File: src/rtl/irq_priority_scheduler_if.sv
// Grant handshake between the interrupt scheduler and the injection sequencer.
interface irq_priority_scheduler_if #(
    parameter int ID_W = 3
);
    logic            grant_valid;
    logic [ID_W-1:0] grant_id;
    logic            grant_ready;

    modport master (output grant_valid, output grant_id, input grant_ready);
    modport slave  (input grant_valid, input grant_id, output grant_ready);
endinterface

File: src/rtl/irq_priority_scheduler.sv
// Interrupt front-end: edge capture, masking, nested priority resolution and a valid/ready grant offer.
// Optional build macro IRQ_ROTATE_PRIORITY_EN enables rotating priority via a pointer register.
module irq_priority_scheduler #(
    parameter int NUM_SRC  = 8,
    parameter int ID_W     = 3,
    parameter int MAX_NEST = 2
) (
    input  logic                   clk,
    input  logic                   rst,
    input  logic [NUM_SRC-1:0]     irq,
    input  logic [NUM_SRC-1:0]     imr,
    input  logic                   eoi,
    output logic [NUM_SRC-1:0]     pending,
    output logic [NUM_SRC-1:0]     in_service,
    output logic                   eoi_err,
    irq_priority_scheduler_if.master gnt
);

    typedef enum logic {IDLE, OFFER} state_t;

    state_t              state;
    logic [NUM_SRC-1:0]  irq_q;
    logic                offer_vld;
    logic [ID_W-1:0]     offer_id;
`ifdef IRQ_ROTATE_PRIORITY_EN
    logic [ID_W-1:0]     ptr;
`endif

    logic [NUM_SRC-1:0]  rise;
    logic [NUM_SRC-1:0]  thr_mask;
    logic [NUM_SRC-1:0]  eoi_clear;
    logic [NUM_SRC-1:0]  acc_mask;
    logic                acc;
    logic                nest_full;
    logic                any_elig;
    logic [ID_W-1:0]     winner;
    int                  rot;
    int                  rnk;
    int                  thr_rank;
    int                  win_rank;

    assign gnt.grant_valid = offer_vld;
    assign gnt.grant_id    = offer_id;

    assign acc      = offer_vld & gnt.grant_ready;
    assign acc_mask = acc ? (NUM_SRC'(1) << offer_id) : '0;

    // Ranks are relative to the rotation base; rank 0 is the highest priority.
    always_comb begin
        rise      = irq & ~irq_q;
        rot       = 0;
`ifdef IRQ_ROTATE_PRIORITY_EN
        rot       = int'(ptr);
`endif
        rnk       = 0;
        thr_rank  = NUM_SRC;
        thr_mask  = '0;
        for (int i = 0; i < NUM_SRC; i++) begin
            rnk = (i + NUM_SRC - rot) % NUM_SRC;
            if (in_service[i] && (rnk < thr_rank)) begin
                thr_rank = rnk;
                thr_mask = NUM_SRC'(1) << i;
            end
        end
        eoi_clear = eoi ? thr_mask : '0;
        nest_full = ($countones(in_service) >= MAX_NEST);
        win_rank  = NUM_SRC;
        winner    = '0;
        any_elig  = 1'b0;
        for (int i = 0; i < NUM_SRC; i++) begin
            rnk = (i + NUM_SRC - rot) % NUM_SRC;
            if (!nest_full && pending[i] && imr[i] && (rnk < thr_rank) && (rnk < win_rank)) begin
                win_rank = rnk;
                winner   = ID_W'(i);
                any_elig = 1'b1;
            end
        end
    end

    // A rise on the source being accepted re-sets its pending bit, so it is never lost.
    always_ff @(posedge clk) begin
        irq_q <= irq;
        if (rst) begin
            state      <= IDLE;
            pending    <= '0;
            in_service <= '0;
            offer_vld  <= 1'b0;
            offer_id   <= '0;
            eoi_err    <= 1'b0;
`ifdef IRQ_ROTATE_PRIORITY_EN
            ptr        <= '0;
`endif
        end else begin
            pending    <= (pending & ~acc_mask) | rise;
            in_service <= (in_service & ~eoi_clear) | acc_mask;
            eoi_err    <= eoi && (in_service == '0);
            case (state)
                IDLE: begin
                    if (any_elig) begin
                        state     <= OFFER;
                        offer_vld <= 1'b1;
                        offer_id  <= winner;
                    end
                end
                OFFER: begin
                    if (gnt.grant_ready) begin
                        state     <= IDLE;
                        offer_vld <= 1'b0;
`ifdef IRQ_ROTATE_PRIORITY_EN
                        ptr       <= ID_W'((int'(offer_id) + 1) % NUM_SRC);
`endif
                    end
                end
                default: begin
                    state     <= IDLE;
                    offer_vld <= 1'b0;
                end
            endcase
        end
    end

endmodule

File: src/flat_wrapper.sv
// flat-port wrapper written by rule: the top's interface ports become plain ports
module irq_priority_scheduler_flat 
#(
    parameter int NUM_SRC  = 8,
    parameter int ID_W     = 3,
    parameter int MAX_NEST = 2
)
  (clk, rst, irq, imr, eoi, pending, in_service, eoi_err, gnt_grant_valid, gnt_grant_id, gnt_grant_ready);
  irq_priority_scheduler_if #(.ID_W(ID_W)) gnt_i ();
  input  logic clk;
  input  logic rst;
  input  logic [NUM_SRC-1:0] irq;
  input  logic [NUM_SRC-1:0] imr;
  input  logic eoi;
  output logic [NUM_SRC-1:0] pending;
  output logic [NUM_SRC-1:0] in_service;
  output logic eoi_err;
  output wire logic [$bits(gnt_i.grant_valid)-1:0] gnt_grant_valid;
  output wire logic [$bits(gnt_i.grant_id)-1:0] gnt_grant_id;
  input wire logic [$bits(gnt_i.grant_ready)-1:0] gnt_grant_ready;
  assign gnt_grant_valid = gnt_i.grant_valid;
  assign gnt_grant_id = gnt_i.grant_id;
  assign gnt_i.grant_ready = gnt_grant_ready;
  irq_priority_scheduler #(.NUM_SRC(NUM_SRC), .ID_W(ID_W), .MAX_NEST(MAX_NEST)) u_core (.clk(clk), .rst(rst), .irq(irq), .imr(imr), .eoi(eoi), .pending(pending), .in_service(in_service), .eoi_err(eoi_err), .gnt(gnt_i));
endmodule
File: config.mk
export PLATFORM = ihp-sg13g2
export DESIGN_NAME = irq_priority_scheduler_flat
export DESIGN_NICKNAME = d
export VERILOG_FILES = /design/src/rtl/irq_priority_scheduler_if.sv /design/src/rtl/irq_priority_scheduler.sv /design/src/flat_wrapper.sv
export SDC_FILE = /design/constraint.sdc
export NUM_CORES = 1
export LEC_CHECK = 0
export ABC_AREA = 1
export BUFFER_PORTS_ARGS = -buffer_cell sg13g2_buf_2
export CAP_MARGIN = 0
export CORE_MARGIN = 20
export CORE_UTILIZATION = 30
export DETAILED_ROUTE_END_ITERATION = 8
export SLEW_MARGIN = 15
export SYNTH_ARGS = -nofsm -noshare
export SYNTH_HDL_FRONTEND = slang
export SYNTH_SLANG_ARGS = --single-unit
export TNS_END_PERCENT = 30
File: constraint.sdc
create_clock -name clk -period 1.6 [get_ports clk]
set_input_delay 0.16 -clock clk [delete_from_list [all_inputs] [get_ports clk]]
set_output_delay 0.16 -clock clk [all_outputs]
set_load 0.1 [all_outputs]
File: ihp-sg13g2_excerpts/config.mk
# Some lines of ihp-sg13g2/config.mk
# The design's config.mk overrides what is set with ?=.
export DONT_USE_CELLS += \
sg13g2_lgcp_1 \
sg13g2_sighold \
sg13g2_slgcp_1 \
sg13g2_dfrbp_2
export MIN_ROUTING_LAYER    ?= Metal2
export MAX_ROUTING_LAYER    ?= Metal5
File: ihp-sg13g2_excerpts/tech.lef
# Some lines of ihp-sg13g2/lef/sg13g2_tech.lef
LAYER Metal1
  TYPE ROUTING ;
  DIRECTION HORIZONTAL ;
  PITCH 0.42 ;
  WIDTH 0.16 ;
END Metal1
LAYER Metal2
  TYPE ROUTING ;
  DIRECTION VERTICAL ;
  PITCH 0.48 ;
  WIDTH 0.20 ;
END Metal2
LAYER Metal3
  TYPE ROUTING ;
  DIRECTION HORIZONTAL ;
  PITCH 0.42 ;
  WIDTH 0.20 ;
END Metal3
LAYER Metal4
  TYPE ROUTING ;
  DIRECTION VERTICAL ;
  PITCH 0.48 ;
  WIDTH 0.20 ;
END Metal4
LAYER Metal5
  TYPE ROUTING ;
  DIRECTION HORIZONTAL ;
  PITCH 0.42 ;
  WIDTH 0.20 ;
END Metal5
# Some lines of ihp-sg13g2/lef/sg13g2_stdcell.lef
SITE CoreSite
  CLASS CORE ;
  SIZE 0.48 BY 3.78 ;
END CoreSite
File: ihp-sg13g2_excerpts/setRC.tcl
# Some lines of ihp-sg13g2/setRC.tcl
# kohm/um and pF/um, for estimates until the routed wires are extracted.
set_layer_rc -layer Metal2 -resistance 2.53519E-03 -capacitance 1.69121E-04
set_layer_rc -layer Metal3 -resistance 1.54329E-03 -capacitance 1.82832E-04
set_layer_rc -layer Metal4 -resistance 6.31424E-04 -capacitance 1.66454E-04
set_layer_rc -layer Metal5 -resistance 6.84051E-04 -capacitance 8.57431E-05
set_wire_rc -signal -resistance 2.07259E-03 -capacitance 1.73072E-04
set_wire_rc -clock -resistance 2.48603E-03 -capacitance 1.44812E-04
File: ihp-sg13g2_excerpts/cells.lib
/* An excerpt, not the whole library; the values are those that the flow read. Cells: for some kinds
   of gate, the type with the most instances after synthesis (run 1). Some cells of the worst setup
   path after layout (run 1) are included. Some of that path's arcs have their delay table, with
   only the index points near the path's slews and loads. Everything else is left out. */
/* ihp-sg13g2/lib/sg13g2_stdcell_typ_1p20V_25C.lib */
library (sg13g2_stdcell_typ_1p20V_25C) {
  delay_model : table_lookup;
  capacitive_load_unit (1,pf);
  leakage_power_unit : "1pW";
  time_unit : "1ns";
  voltage_unit : "1V";
  nom_temperature : 25;
  nom_voltage : 1.2;
  operating_conditions (sg13g2_stdcell_typ_1p20V_25C) {
    process : 1;
    temperature : 25;
    voltage : 1.2;
  }
  lu_table_template (TIMING_DELAY_7x7ds1) {
    variable_1 : input_net_transition;
    variable_2 : total_output_net_capacitance;
  }
  cell (sg13g2_a21oi_1) {
    area : 9.072;
    cell_leakage_power : 114.477;
    pin (Y) {
      direction : "output";
      function : "!((A1*A2)+B1)";
      max_capacitance : 0.3;
    }
    pin (A1) {
      direction : "input";
      capacitance : 0.00301392;
    }
    pin (A2) {
      direction : "input";
      capacitance : 0.00304949;
    }
    pin (B1) {
      direction : "input";
      capacitance : 0.00287829;
    }
  }
  cell (sg13g2_dfrbpq_1) {
    area : 48.9888;
    cell_leakage_power : 510.516;
    pin (Q) {
      direction : "output";
      function : "IQ";
      max_capacitance : 0.3;
      timing () {
        related_pin : "CLK";
        timing_sense : non_unate;
        timing_type : rising_edge;
        cell_rise (TIMING_DELAY_7x7ds1) {
          index_1 ("0.0186, 0.0966");
          index_2 ("0.0234, 0.039");
          values ( \
            "0.221556, 0.264872", \
            "0.259702, 0.303134" \
          );
        }
      }
    }
    pin (CLK) {
      direction : "input";
      capacitance : 0.00276968;
    }
    pin (D) {
      direction : "input";
      capacitance : 0.00141962;
    }
    pin (RESET_B) {
      direction : "input";
      capacitance : 0.00508666;
    }
    ff (IQ,IQN) {
      clear : "RESET_B'";
      clocked_on : "CLK";
      next_state : "D";
    }
  }
  cell (sg13g2_inv_1) {
    area : 5.4432;
    cell_leakage_power : 63.0032;
    pin (Y) {
      direction : "output";
      function : "!(A)";
      max_capacitance : 0.3;
      timing () {
        related_pin : "A";
        timing_sense : negative_unate;
        timing_type : combinational;
        cell_fall (TIMING_DELAY_7x7ds1) {
          index_1 ("0.0966, 0.174, 0.3294");
          index_2 ("0.001, 0.0234");
          values ( \
            "0.0396842, 0.11785", \
            "0.0504068, 0.151895", \
            "0.0639681, 0.20284" \
          );
        }
      }
    }
    pin (A) {
      direction : "input";
      capacitance : 0.00286745;
    }
  }
  cell (sg13g2_nand2_1) {
    area : 7.2576;
    cell_leakage_power : 81.2456;
    pin (Y) {
      direction : "output";
      function : "!(A*B)";
      max_capacitance : 0.3;
    }
    pin (A) {
      direction : "input";
      capacitance : 0.00288593;
    }
    pin (B) {
      direction : "input";
      capacitance : 0.00297812;
    }
  }
  cell (sg13g2_nand2_2) {
    area : 10.8864;
    pin (Y) {
      direction : "output";
      function : "!(A*B)";
      max_capacitance : 0.6;
      timing () {
        related_pin : "A";
        timing_sense : negative_unate;
        timing_type : combinational;
        cell_rise (TIMING_DELAY_7x7ds1) {
          index_1 ("0.0186, 0.0966, 0.174");
          index_2 ("0.001, 0.0468");
          values ( \
            "0.0204448, 0.0866931", \
            "0.0389719, 0.129352", \
            "0.0479238, 0.162963" \
          );
        }
        cell_fall (TIMING_DELAY_7x7ds1) {
          index_1 ("0.0186, 0.0966");
          index_2 ("0.001, 0.0468, 0.078");
          values ( \
            "0.027759, 0.128487, 0.194985", \
            "0.0486642, 0.169885, 0.237191" \
          );
        }
      }
    }
    pin (A) {
      direction : "input";
      capacitance : 0.00559162;
    }
    pin (B) {
      direction : "input";
      capacitance : 0.00571313;
    }
  }
  cell (sg13g2_nand3_1) {
    area : 9.072;
    pin (Y) {
      direction : "output";
      function : "!(A*B*C)";
      max_capacitance : 0.3;
      timing () {
        related_pin : "A";
        timing_sense : negative_unate;
        timing_type : combinational;
        cell_fall (TIMING_DELAY_7x7ds1) {
          index_1 ("0.0186, 0.0966, 0.174");
          index_2 ("0.001, 0.0234");
          values ( \
            "0.0439296, 0.180243", \
            "0.0694206, 0.217081", \
            "0.0856332, 0.252329" \
          );
        }
      }
    }
    pin (A) {
      direction : "input";
      capacitance : 0.00287977;
    }
    pin (B) {
      direction : "input";
      capacitance : 0.00300949;
    }
    pin (C) {
      direction : "input";
      capacitance : 0.00297917;
    }
  }
  cell (sg13g2_nor2_1) {
    area : 7.2576;
    cell_leakage_power : 82.9235;
    pin (Y) {
      direction : "output";
      function : "!(A+B)";
      max_capacitance : 0.3;
      timing () {
        related_pin : "B";
        timing_sense : negative_unate;
        timing_type : combinational;
        cell_fall (TIMING_DELAY_7x7ds1) {
          index_1 ("0.0186, 0.0966, 0.174");
          index_2 ("0.001, 0.0234, 0.039");
          values ( \
            "0.0219387, 0.0737406, 0.108211", \
            "0.0431965, 0.119781, 0.157191", \
            "0.0545436, 0.154157, 0.198188" \
          );
        }
      }
    }
    pin (A) {
      direction : "input";
      capacitance : 0.00304068;
    }
    pin (B) {
      direction : "input";
      capacitance : 0.00291906;
    }
  }
  cell (sg13g2_nor2_2) {
    area : 10.8864;
    pin (Y) {
      direction : "output";
      function : "!(A+B)";
      max_capacitance : 0.3;
      timing () {
        related_pin : "B";
        timing_sense : negative_unate;
        timing_type : combinational;
        cell_rise (TIMING_DELAY_7x7ds1) {
          index_1 ("0.0186, 0.0966");
          index_2 ("0.001, 0.0234, 0.039");
          values ( \
            "0.0310609, 0.0993172, 0.144975", \
            "0.0515849, 0.133242, 0.179925" \
          );
        }
      }
    }
    pin (A) {
      direction : "input";
      capacitance : 0.00580332;
    }
    pin (B) {
      direction : "input";
      capacitance : 0.00560432;
    }
  }
}
* The excerpt's cells in the synthesized netlist (run 1)
Cells by type:
- dfrbpq_1 | count 30, area 1469.7 µm²
- nand2_1 | count 29, area 210.5 µm²
- inv_1 | count 19, area 103.4 µm²
- a21oi_1 | count 17, area 154.2 µm²
- nand3_1 | count 13, area 117.9 µm²
- nor2_1 | count 12, area 87.1 µm²
- nand2_2 | count 8, area 87.1 µm²
- nor2_2 | count 5, area 54.4 µm²
- types not in the excerpt (18) | count 39, area 393.6 µm²
- total | count 172, area 2677.9 µm²

* Worst setup path after layout (run 1), arc by arc
Extracted parasitics: loads include the wires, and delays are computed at the effective capacitance, not at the whole load.
Start of the path: path type register to register, launch clock arrival 0.2247 ns
Arc by arc:
- dfrbpq_1 | timing arc CLK->Q, edge in and out rise->rise, wire delay to the input 0.0000 ns, slew at the input 0.0361 ns, fanout 7, output load 0.0304 pF, cell delay 0.2495 ns, output arrival 0.4742 ns
- inv_1 | timing arc A->Y, edge in and out rise->fall, wire delay to the input 0.0002 ns, slew at the input 0.1288 ns, fanout 1, output load 0.0060 pF, cell delay 0.0636 ns, output arrival 0.5380 ns
- nand2_2 | timing arc A->Y, edge in and out fall->rise, wire delay to the input 0.0000 ns, slew at the input 0.0430 ns, fanout 2, output load 0.0138 pF, cell delay 0.0468 ns, output arrival 0.5848 ns
- nor2_1 | timing arc B->Y, edge in and out rise->fall, wire delay to the input 0.0001 ns, slew at the input 0.0433 ns, fanout 2, output load 0.0103 pF, cell delay 0.0534 ns, output arrival 0.6383 ns
- nor2_2 | timing arc B->Y, edge in and out fall->rise, wire delay to the input 0.0001 ns, slew at the input 0.0436 ns, fanout 3, output load 0.0098 pF, cell delay 0.0662 ns, output arrival 0.7046 ns
- nor2b_1 | timing arc B_N->Y, edge in and out rise->rise, wire delay to the input 0.0000 ns, slew at the input 0.0599 ns, fanout 3, output load 0.0120 pF, cell delay 0.1538 ns, output arrival 0.8585 ns
- nand3_1 | timing arc A->Y, edge in and out rise->fall, wire delay to the input 0.0001 ns, slew at the input 0.1180 ns, fanout 1, output load 0.0062 pF, cell delay 0.1097 ns, output arrival 0.9683 ns
- nand2_2 | timing arc A->Y, edge in and out fall->rise, wire delay to the input 0.0000 ns, slew at the input 0.0875 ns, fanout 3, output load 0.0153 pF, cell delay 0.0641 ns, output arrival 1.0325 ns
- nand2_2 | timing arc A->Y, edge in and out rise->fall, wire delay to the input 0.0001 ns, slew at the input 0.0514 ns, fanout 2, output load 0.0105 pF, cell delay 0.0592 ns, output arrival 1.0919 ns
- nand2_2 | timing arc A->Y, edge in and out fall->rise, wire delay to the input 0.0001 ns, slew at the input 0.0493 ns, fanout 5, output load 0.0244 pF, cell delay 0.0664 ns, output arrival 1.1583 ns
- nand2_2 | timing arc A->Y, edge in and out rise->fall, wire delay to the input 0.0002 ns, slew at the input 0.0649 ns, fanout 1, output load 0.0063 pF, cell delay 0.0532 ns, output arrival 1.2116 ns
- nand2_2 | timing arc A->Y, edge in and out fall->rise, wire delay to the input 0.0000 ns, slew at the input 0.0412 ns, fanout 1, output load 0.0035 pF, cell delay 0.0297 ns, output arrival 1.2414 ns
- nor2_1 | timing arc B->Y, edge in and out rise->fall, wire delay to the input 0.0000 ns, slew at the input 0.0279 ns, fanout 1, output load 0.0018 pF, cell delay 0.0265 ns, output arrival 1.2679 ns
At the end point: arrival 1.2679 ns, data required time 1.7150 ns, path slack 0.4471 ns

==> results by group, run 1 <==
Status
  – Status: finished clean

Power
  – Fraction of power consumed by sequential logic: 0.615
  – Leakage Power: 0.328 µW
  – Total internal power: 1350 µW
  – Worst ir drop on vdd: 0.00475 V
  – Clock power share: 0.219
  – Switching power share of the total: 0.239
  – Net switching component of the power: 425 µW
  – Combinational power share: 0.167
  – Power per standard cell area: 519 nW/µm²

Route
  – Wirelength per Cell: 21.4 µm
  – Iteration-0 DRC Markers: 59
  – Antenna Nets Post-Route: 0
  – Vias per std cell: 4.88
  – Detailed-router iteration count before antenna repair: 4
  – DRC viols: 0
  – Sum of routed wire length over all layers: 5.44 mm
  – Total number of vias: 1240

Place
  – Final weighted congestion in routability-driven placement: 0.501
  – Post-DP HPWL: 4.51 mm
  – Dpl cell area: 3240 µm²
  – Worst setup timing slack at the placement stage: 0.448 ns
  – IO buf count: 40

Clock tree
  – Sink count of the clock tree: 30
  – Total CTS buffers: 9
  – Post_cts resized: 0
  – Clock tree from TritonCTS: built
  – Clock-pin slew on the worst setup and hold paths: 0.04 ns
  – H-tree level count: 3
  – Maximum clock insertion buffer count: 2
  – Worst-skew pair later-pin latency: 0.23 ns
  – CTS Root Cell: buf_4

Synthesis
  – Average cell area after synthesis: 15.6 µm²
  – Synth area leader: dfrbpq_1
  – Syn Std Cell Area: 2680 µm²
  – Synthesized-area fraction occupied by xor and xnor cells: 0
  – Fraction of the yosys area taken by sequential cells: 0.549
  – Share of the synthesized area in the top cell type: 0.549
  – Synth area leaders: dfrbpq_1, nand2_1, a21oi_1
  – Syn Inst Count: 172
  – Compound-Gate Fraction of Synth Area: 0.108
  – Multiplexer fraction of the synthesized cell area: 0
  – Synth Register Bits: 30
  – Cell variety after synth: 26
  – Yosys Warn Count: 1
  – Largest family of logic cells by synthesized area: simple AND/OR/NAND/NOR gates
  – Post-synthesis simple-gate area fraction: 0.285

Timing
  – Unrepaired setup endpoints after global routing: false
  – Worst clock skew: 0.00236 ns
  – Slew @ Worst Pin: 0.300 ns
  – Number of hold violations in the final report: 0
  – Setup Viol. Count Final: 0
  – Slew Viols, Final: 0
  – Crit path time final: 1.15 ns
  – Summed negative setup slack over all endpoints: 0 ns
  – Number of max-fanout violations in the final report: 0
  – Top achievable clock speed: 0.867 GHz
  – Period utilisation layout: 0.721
  – Final setup margin: 0.447 ns
  – Relative slew margins: 0.881

Worst setup path
  – CP dominant cell by count: nand2_2
  – Flop-to-flop setup slack: 0.45 ns
  – Slowest library cell on the worst path: dfrbpq_1
  – CP cell instances: inv_1, nand2_2, nor2_1, nor2_2, nor2b_1, nand3_1, nand2_2, nand2_2, nand2_2, nand2_2, nand2_2, nor2_1
  – Highest fanout seen on the critical path: 7
  – Cell class contributing the biggest share of worst-path delay: simple AND/OR/NAND/NOR gates
  – Sort of element at the start of the critical path: flip-flop
  – Delay of the slowest cell on the worst path: 0.25 ns
  – Required time of the critical path: 1.72 ns
  – Crit path DAT: 1.27 ns
  – Sort of element at the end of the critical path: flip-flop
  – Crit Path Class: reg2reg
  – Worst Path Buf+Inv: 1

Final layout
  – Post-route cell area: 3420 µm²
  – Fill cell count: 581
  – Antenna cell count: 0
  – Total Nets Final: 274
  – Most used cells in the layout excluding fill and tap cells: buf_2, dfrbpq_1, tiehi
  – Area growth, synth to finish: 27.6%
  – Ratio of cells with drive above 1 in the final layout: 0.268
  – Leading cell type in the layout, fill and taps excluded: buf_2

Run
  – # Max-Cap Violations: 0

Die
  – Site Rows: 24
  – Chip Width: 134 µm
  – Starting Density: 0.314
  – Height of the die: 134 µm
  – Number of tap instances: 0
  – Ports: 41
  – Standard cell core area: 8530 µm²
  – Full die area: 18100 µm²

Global routing
  – Metal2 track demand over resource in global routing: 0.111
  – Antenna violations before repair: 0
  – GR Metal3 Demand/Resource: 0.0760
  – Pin count of the biggest net entering global routing: 9
  – GRT Max-Usage Layer: Metal2
  – Total routing usage reported by global routing: 0.0458
  – Via count of the first global-routing pass: 1353
  – Global-route wire length before repair: 8.47 mm
  – Metal4 track demand over resource in global routing: 0
  – Overall overflow remaining after global route: 0

Hold path
  – Hold Crit Class: in2reg
cell type report:
type                    count  area (µm²)  share of cell area
flip-flops and latches     30        1470               0.430
inverters                  22         125              0.0366
clock inverters             2        10.9             0.00318
tie cells                  30         218              0.0637
repair buffers             44         410               0.120
clock buffers               9         131              0.0382
multi-input cells         117        1050               0.308
sequential cells by signal, summed over array words and instances, names as in the netlist:
signal and flops:
u_core.gnt.grant_id 3, u_core.gnt.grant_valid 1, u_core.irq_q 8, u_core.state 1
u_core.eoi_err 1, u_core.in_service 8, u_core.pending 8
per-stage QoR:
step | instances | util | power [µW] | hold slack, ns
finish | 254 | 0.401 | 1780 | 0.0270
CTS | 252 | 0.397 | 1790 | 0.0180
detailed placement | 241 | 0.380 | 1400 | 0.260
global route | 254 | 0.401 | 1850 | 0.00264
floorplan | 201 | - | 1320 | 0.192
global placement | 241 | 0.380 | 1390 | 0.259
power by group through the flow:
| stage | combinational, µW | sequential [µW] | clock (µW) |
|---|---|---|---|
| 2_1_floorplan | 102 | 1220 | 0 |
| 3_3_place_gp | 293 | 1100 | 0 |
| 3_5_place_dp | 295 | 1100 | 0 |
| 4_1_cts | 296 | 1090 | 407 |
| 5_1_grt | 322 | 1090 | 438 |
| 6_report | 296 | 1090 | 388 |
timing repair:
item,in CTS,in global routing
hold endpoints to repair,0,2
hold buffers,0,2
setup buffers,0,0
final timing paths:
| kind | end | cells after the start | start |
|---|---|---|---|
| worst max-delay path | u_core.gnt.grant_id[0]$_SDFFE_PP0P_ | 12 | u_core.in_service[0]$_SDFF_PP0_ |
| worst min-delay path | u_core.irq_q[1]$_DFF_P_ | 1 | irq[1] |
| worst max register to register | u_core.gnt.grant_id[0]$_SDFFE_PP0P_ | 12 | u_core.in_service[0]$_SDFF_PP0_ |
| worst min register to register | u_core.pending[2]$_SDFF_PP0_ | 2 | u_core.pending[2]$_SDFF_PP0_ |
per-layer routing:
layer	routed length, µm	part of all wire
Metal2	2900	0.53
Metal3	2500	0.46
Metal4	31	0.0057
Metal5	0	0
synth_stat cells, drive strengths merged:
cell	number
nand3	13
nor2	17
nand4	1
nand2	37
a21o	2
and2	1
nand2b	9
inv	22
tiehi	1
dfrbpq	30
buf	2
nor2b	2
o21ai	7
a22oi	3
and3	1
a21oi	17
nor3	4
a221oi	1
nor4	1
nand3b	1
cells by family (layout without fill, tap and decap cells):
family | Yosys count | after routing
compound gates | 30 | 30
buf+inv | 24 | 77
flops | 30 | 30
other cells | 1 | 30
simple gates | 87 | 87
Note: power is estimated with default switching activity, not from simulation.
==> run 2: changes to the inputs <==
- clock period: 1.6 -> 1 ns (I/O delays scaled with it)
==> run 2 against run 1 <==
The run now ends with setup timing unresolved. Final area up 12%. Total power up 67%. Setup slack worse by 0.55 ns. Hold slack better by 0.032 ns. Count of clock-buffer cells in the layout up 5. First-iteration DRC count down 10%. Routed wire length up 4.2%. Global-route usage up 0.18 points. Largest cell class unchanged. Highest routed layer is now Metal5.
==> results by group, run 2 (synthesis gave the netlist of run 1 again) <==
Status
  – Status: complete, but fails checks
  – Failing checks: setup timing

Die
  – Ports: 41
  – Standard cell core area: 8530 µm²
  – Height of the die: 134 µm
  – Site Rows: 24
  – Number of tap instances: 0
  – Full die area: 18100 µm²
  – Starting Density: 0.314
  – Chip Width: 134 µm

Global routing
  – Pin count of the biggest net entering global routing: 9
  – Overall overflow remaining after global route: 0
  – Total routing usage reported by global routing: 0.0475
  – Global-route wire length before repair: 8.80 mm
  – Antenna violations before repair: 0
  – Via count of the first global-routing pass: 1529

Final layout
  – Utilization after layout: 0.448
  – Final Non-Filler Cells: 295
  – Largest registers: u_core.in_service: 8 flops, u_core.irq_q: 8 flops, u_core.pending: 8 flops
  – Ratio of cells with drive above 1 in the final layout: 0.305
  – Total area of multi-input combinational cells: 1070 µm²
  – Leading cell type in the layout, fill and taps excluded: buf_2
  – Sequential cell area: 1500 µm²
  – Antenna cell count: 0
  – Area growth, synth to finish: 42.8%
  – Total Nets Final: 310
  – Most used cells in the layout excluding fill and tap cells: buf_2, buf_1, tiehi
  – Fill cell count: 544

Clock tree
  – Maximum clock insertion buffer count: 2
  – CTS Root Cell: buf_4
  – Post-CTS setup-driven buffer insertion count: 0
  – H-tree level count: 3
  – Clock-pin slew on the worst setup and hold paths: 0.04 ns
  – Total CTS buffers: 9
  – Worst-skew pair later-pin latency: 0.22 ns
  – Sink count of the clock tree: 30
  – Clock tree from TritonCTS: built

Power
  – Switching power share of the total: 0.237
  – Combinational power share: 0.179
  – Total internal power: 2260 µW
  – Fraction of power consumed by sequential logic: 0.591
  – Clock power share: 0.230
  – Power per standard cell area: 776 nW/µm²
  – Leakage Power: 0.311 µW
  – Net switching component of the power: 702 µW
  – Worst ir drop on vdd: 0.00989 V

Worst setup path
  – Cell class contributing the biggest share of worst-path delay: simple AND/OR/NAND/NOR gates
  – Count of cells along the worst register-to-register path: 11
  – Crit path DAT: 1.21 ns
  – Highest fanout seen on the critical path: 5
  – Worst Path Buf+Inv: 0
  – Sort of element at the start of the critical path: flip-flop
  – Crit Path Class: reg2reg
  – Required time of the critical path: 1.11 ns
  – Delay of the slowest cell on the worst path: 0.20 ns
  – Stages on the worst setup path: 11
  – Slowest library cell on the worst path: dfrbpq_2
  – Sort of element at the end of the critical path: flip-flop
  – CP cell instances: nor2_2, nand2_2, nor2_2, nand3_1, nand3_1, nand2_2, nand2_2, nand2_2, nand2_2, nand2_2, nor2_1
  – CP dominant cell by count: nand2_2

Place
  – Final weighted congestion in routability-driven placement: 0.501
  – IO buf count: 40
  – Placed instance count: 271
  – Worst setup timing slack at the placement stage: -0.0793 ns
  – Post-DP HPWL: 4.66 mm

Timing
  – Period utilisation layout: 1.10
  – Unrepaired setup endpoints after global routing: true
  – Worst clock skew: 0.00471 ns
  – Relative slew margins: 0.912
  – Final setup margin: -0.100 ns
  – Slew @ Worst Pin: 0.220 ns
  – Slew Viols, Final: 0
  – Number of hold violations in the final report: 0
  – Crit path time final: 1.10 ns
  – Setup Viol. Count Final: 5
  – Number of max-fanout violations in the final report: 0
  – Top achievable clock speed: 0.909 GHz

Route
  – Wirelength per Cell: 19.2 µm
  – Detailed-router iteration count before antenna repair: 4
  – Iteration-0 DRC Markers: 53
  – Sum of routed wire length over all layers: 5.67 mm
  – Total number of vias: 1373
  – DRC viols: 0
  – Antenna Nets Post-Route: 0
  – Vias per std cell: 4.65

Run
  – # Max-Cap Violations: 0

Hold path
  – Hold Crit Class: in2reg
  – Worst hold path cell count: 2
run 2: cell count changes in the layout (fill, tap and decap cells not counted), moves of 2 or more:
cell / change
buf_1: +34
dfrbpq_1: -15
dfrbpq_2: +15
dlygate4sd3_1: +6
inv_1: -2
inv_2: +2
run 2: cell type report:
class | count | area share
timing repair buffer | 80 | 0.190
tie | 30 | 0.0570
sequential | 30 | 0.392
multi-input combinational | 117 | 0.281
inverter | 22 | 0.0337
clock inverter | 2 | 0.00285
clock buffer | 14 | 0.0437
run 2: layer usage:
metal,up-vias,track usage,wire (µm)
Metal5,-,0,21
Metal2,560,0.113,2980
Metal4,3,0,154
Metal3,16,0.0812,2510
Metal1,794,-,-
run 2: worst paths after layout:
path | slack [ns] | to | start
worst min register to register | 0.31 | u_core.pending[1]$_SDFF_PP0_ | u_core.pending[1]$_SDFF_PP0_
worst min-delay path | 0.06 | u_core.in_service[2]$_SDFF_PP0_ | rst
worst max-delay path | -0.10 | u_core.gnt.grant_id[0]$_SDFFE_PP0P_ | u_core.in_service[2]$_SDFF_PP0_
worst max register to register | -0.10 | u_core.gnt.grant_id[0]$_SDFFE_PP0P_ | u_core.in_service[2]$_SDFF_PP0_
run 2: per-stage QoR:
step                      power [µW]  TNS [ns]  instance area, µm²  hold slack [ns]
final                           2970    -0.336                3820           0.0588
after global routing            3100    -0.924                3820           0.0369
after CTS                       3000    -0.354                3820           0.0462
after detailed placement        2280    -0.276                3510            0.198
after global placement          2270    -0.240                3510            0.199
after floorplan                 2130    -0.963                2930            0.132
run 2: what timing repair did:
action	in CTS	in global routing
setup endpoints to repair	5	8
pin swaps	2	1
endpoints found under the hold margin	8	0
resized for setup	1	1
hold buffers	8	0
run 2: power groups by stage:
stage               Clock, µW  Sequential (µW)  Combinational (µW)
floorplan                   0             1960                 166
global placement            0             1770                 504
detailed placement          0             1770                 509
CTS                       715             1750                 532
global route              769             1760                 571
finish                    683             1750                 530
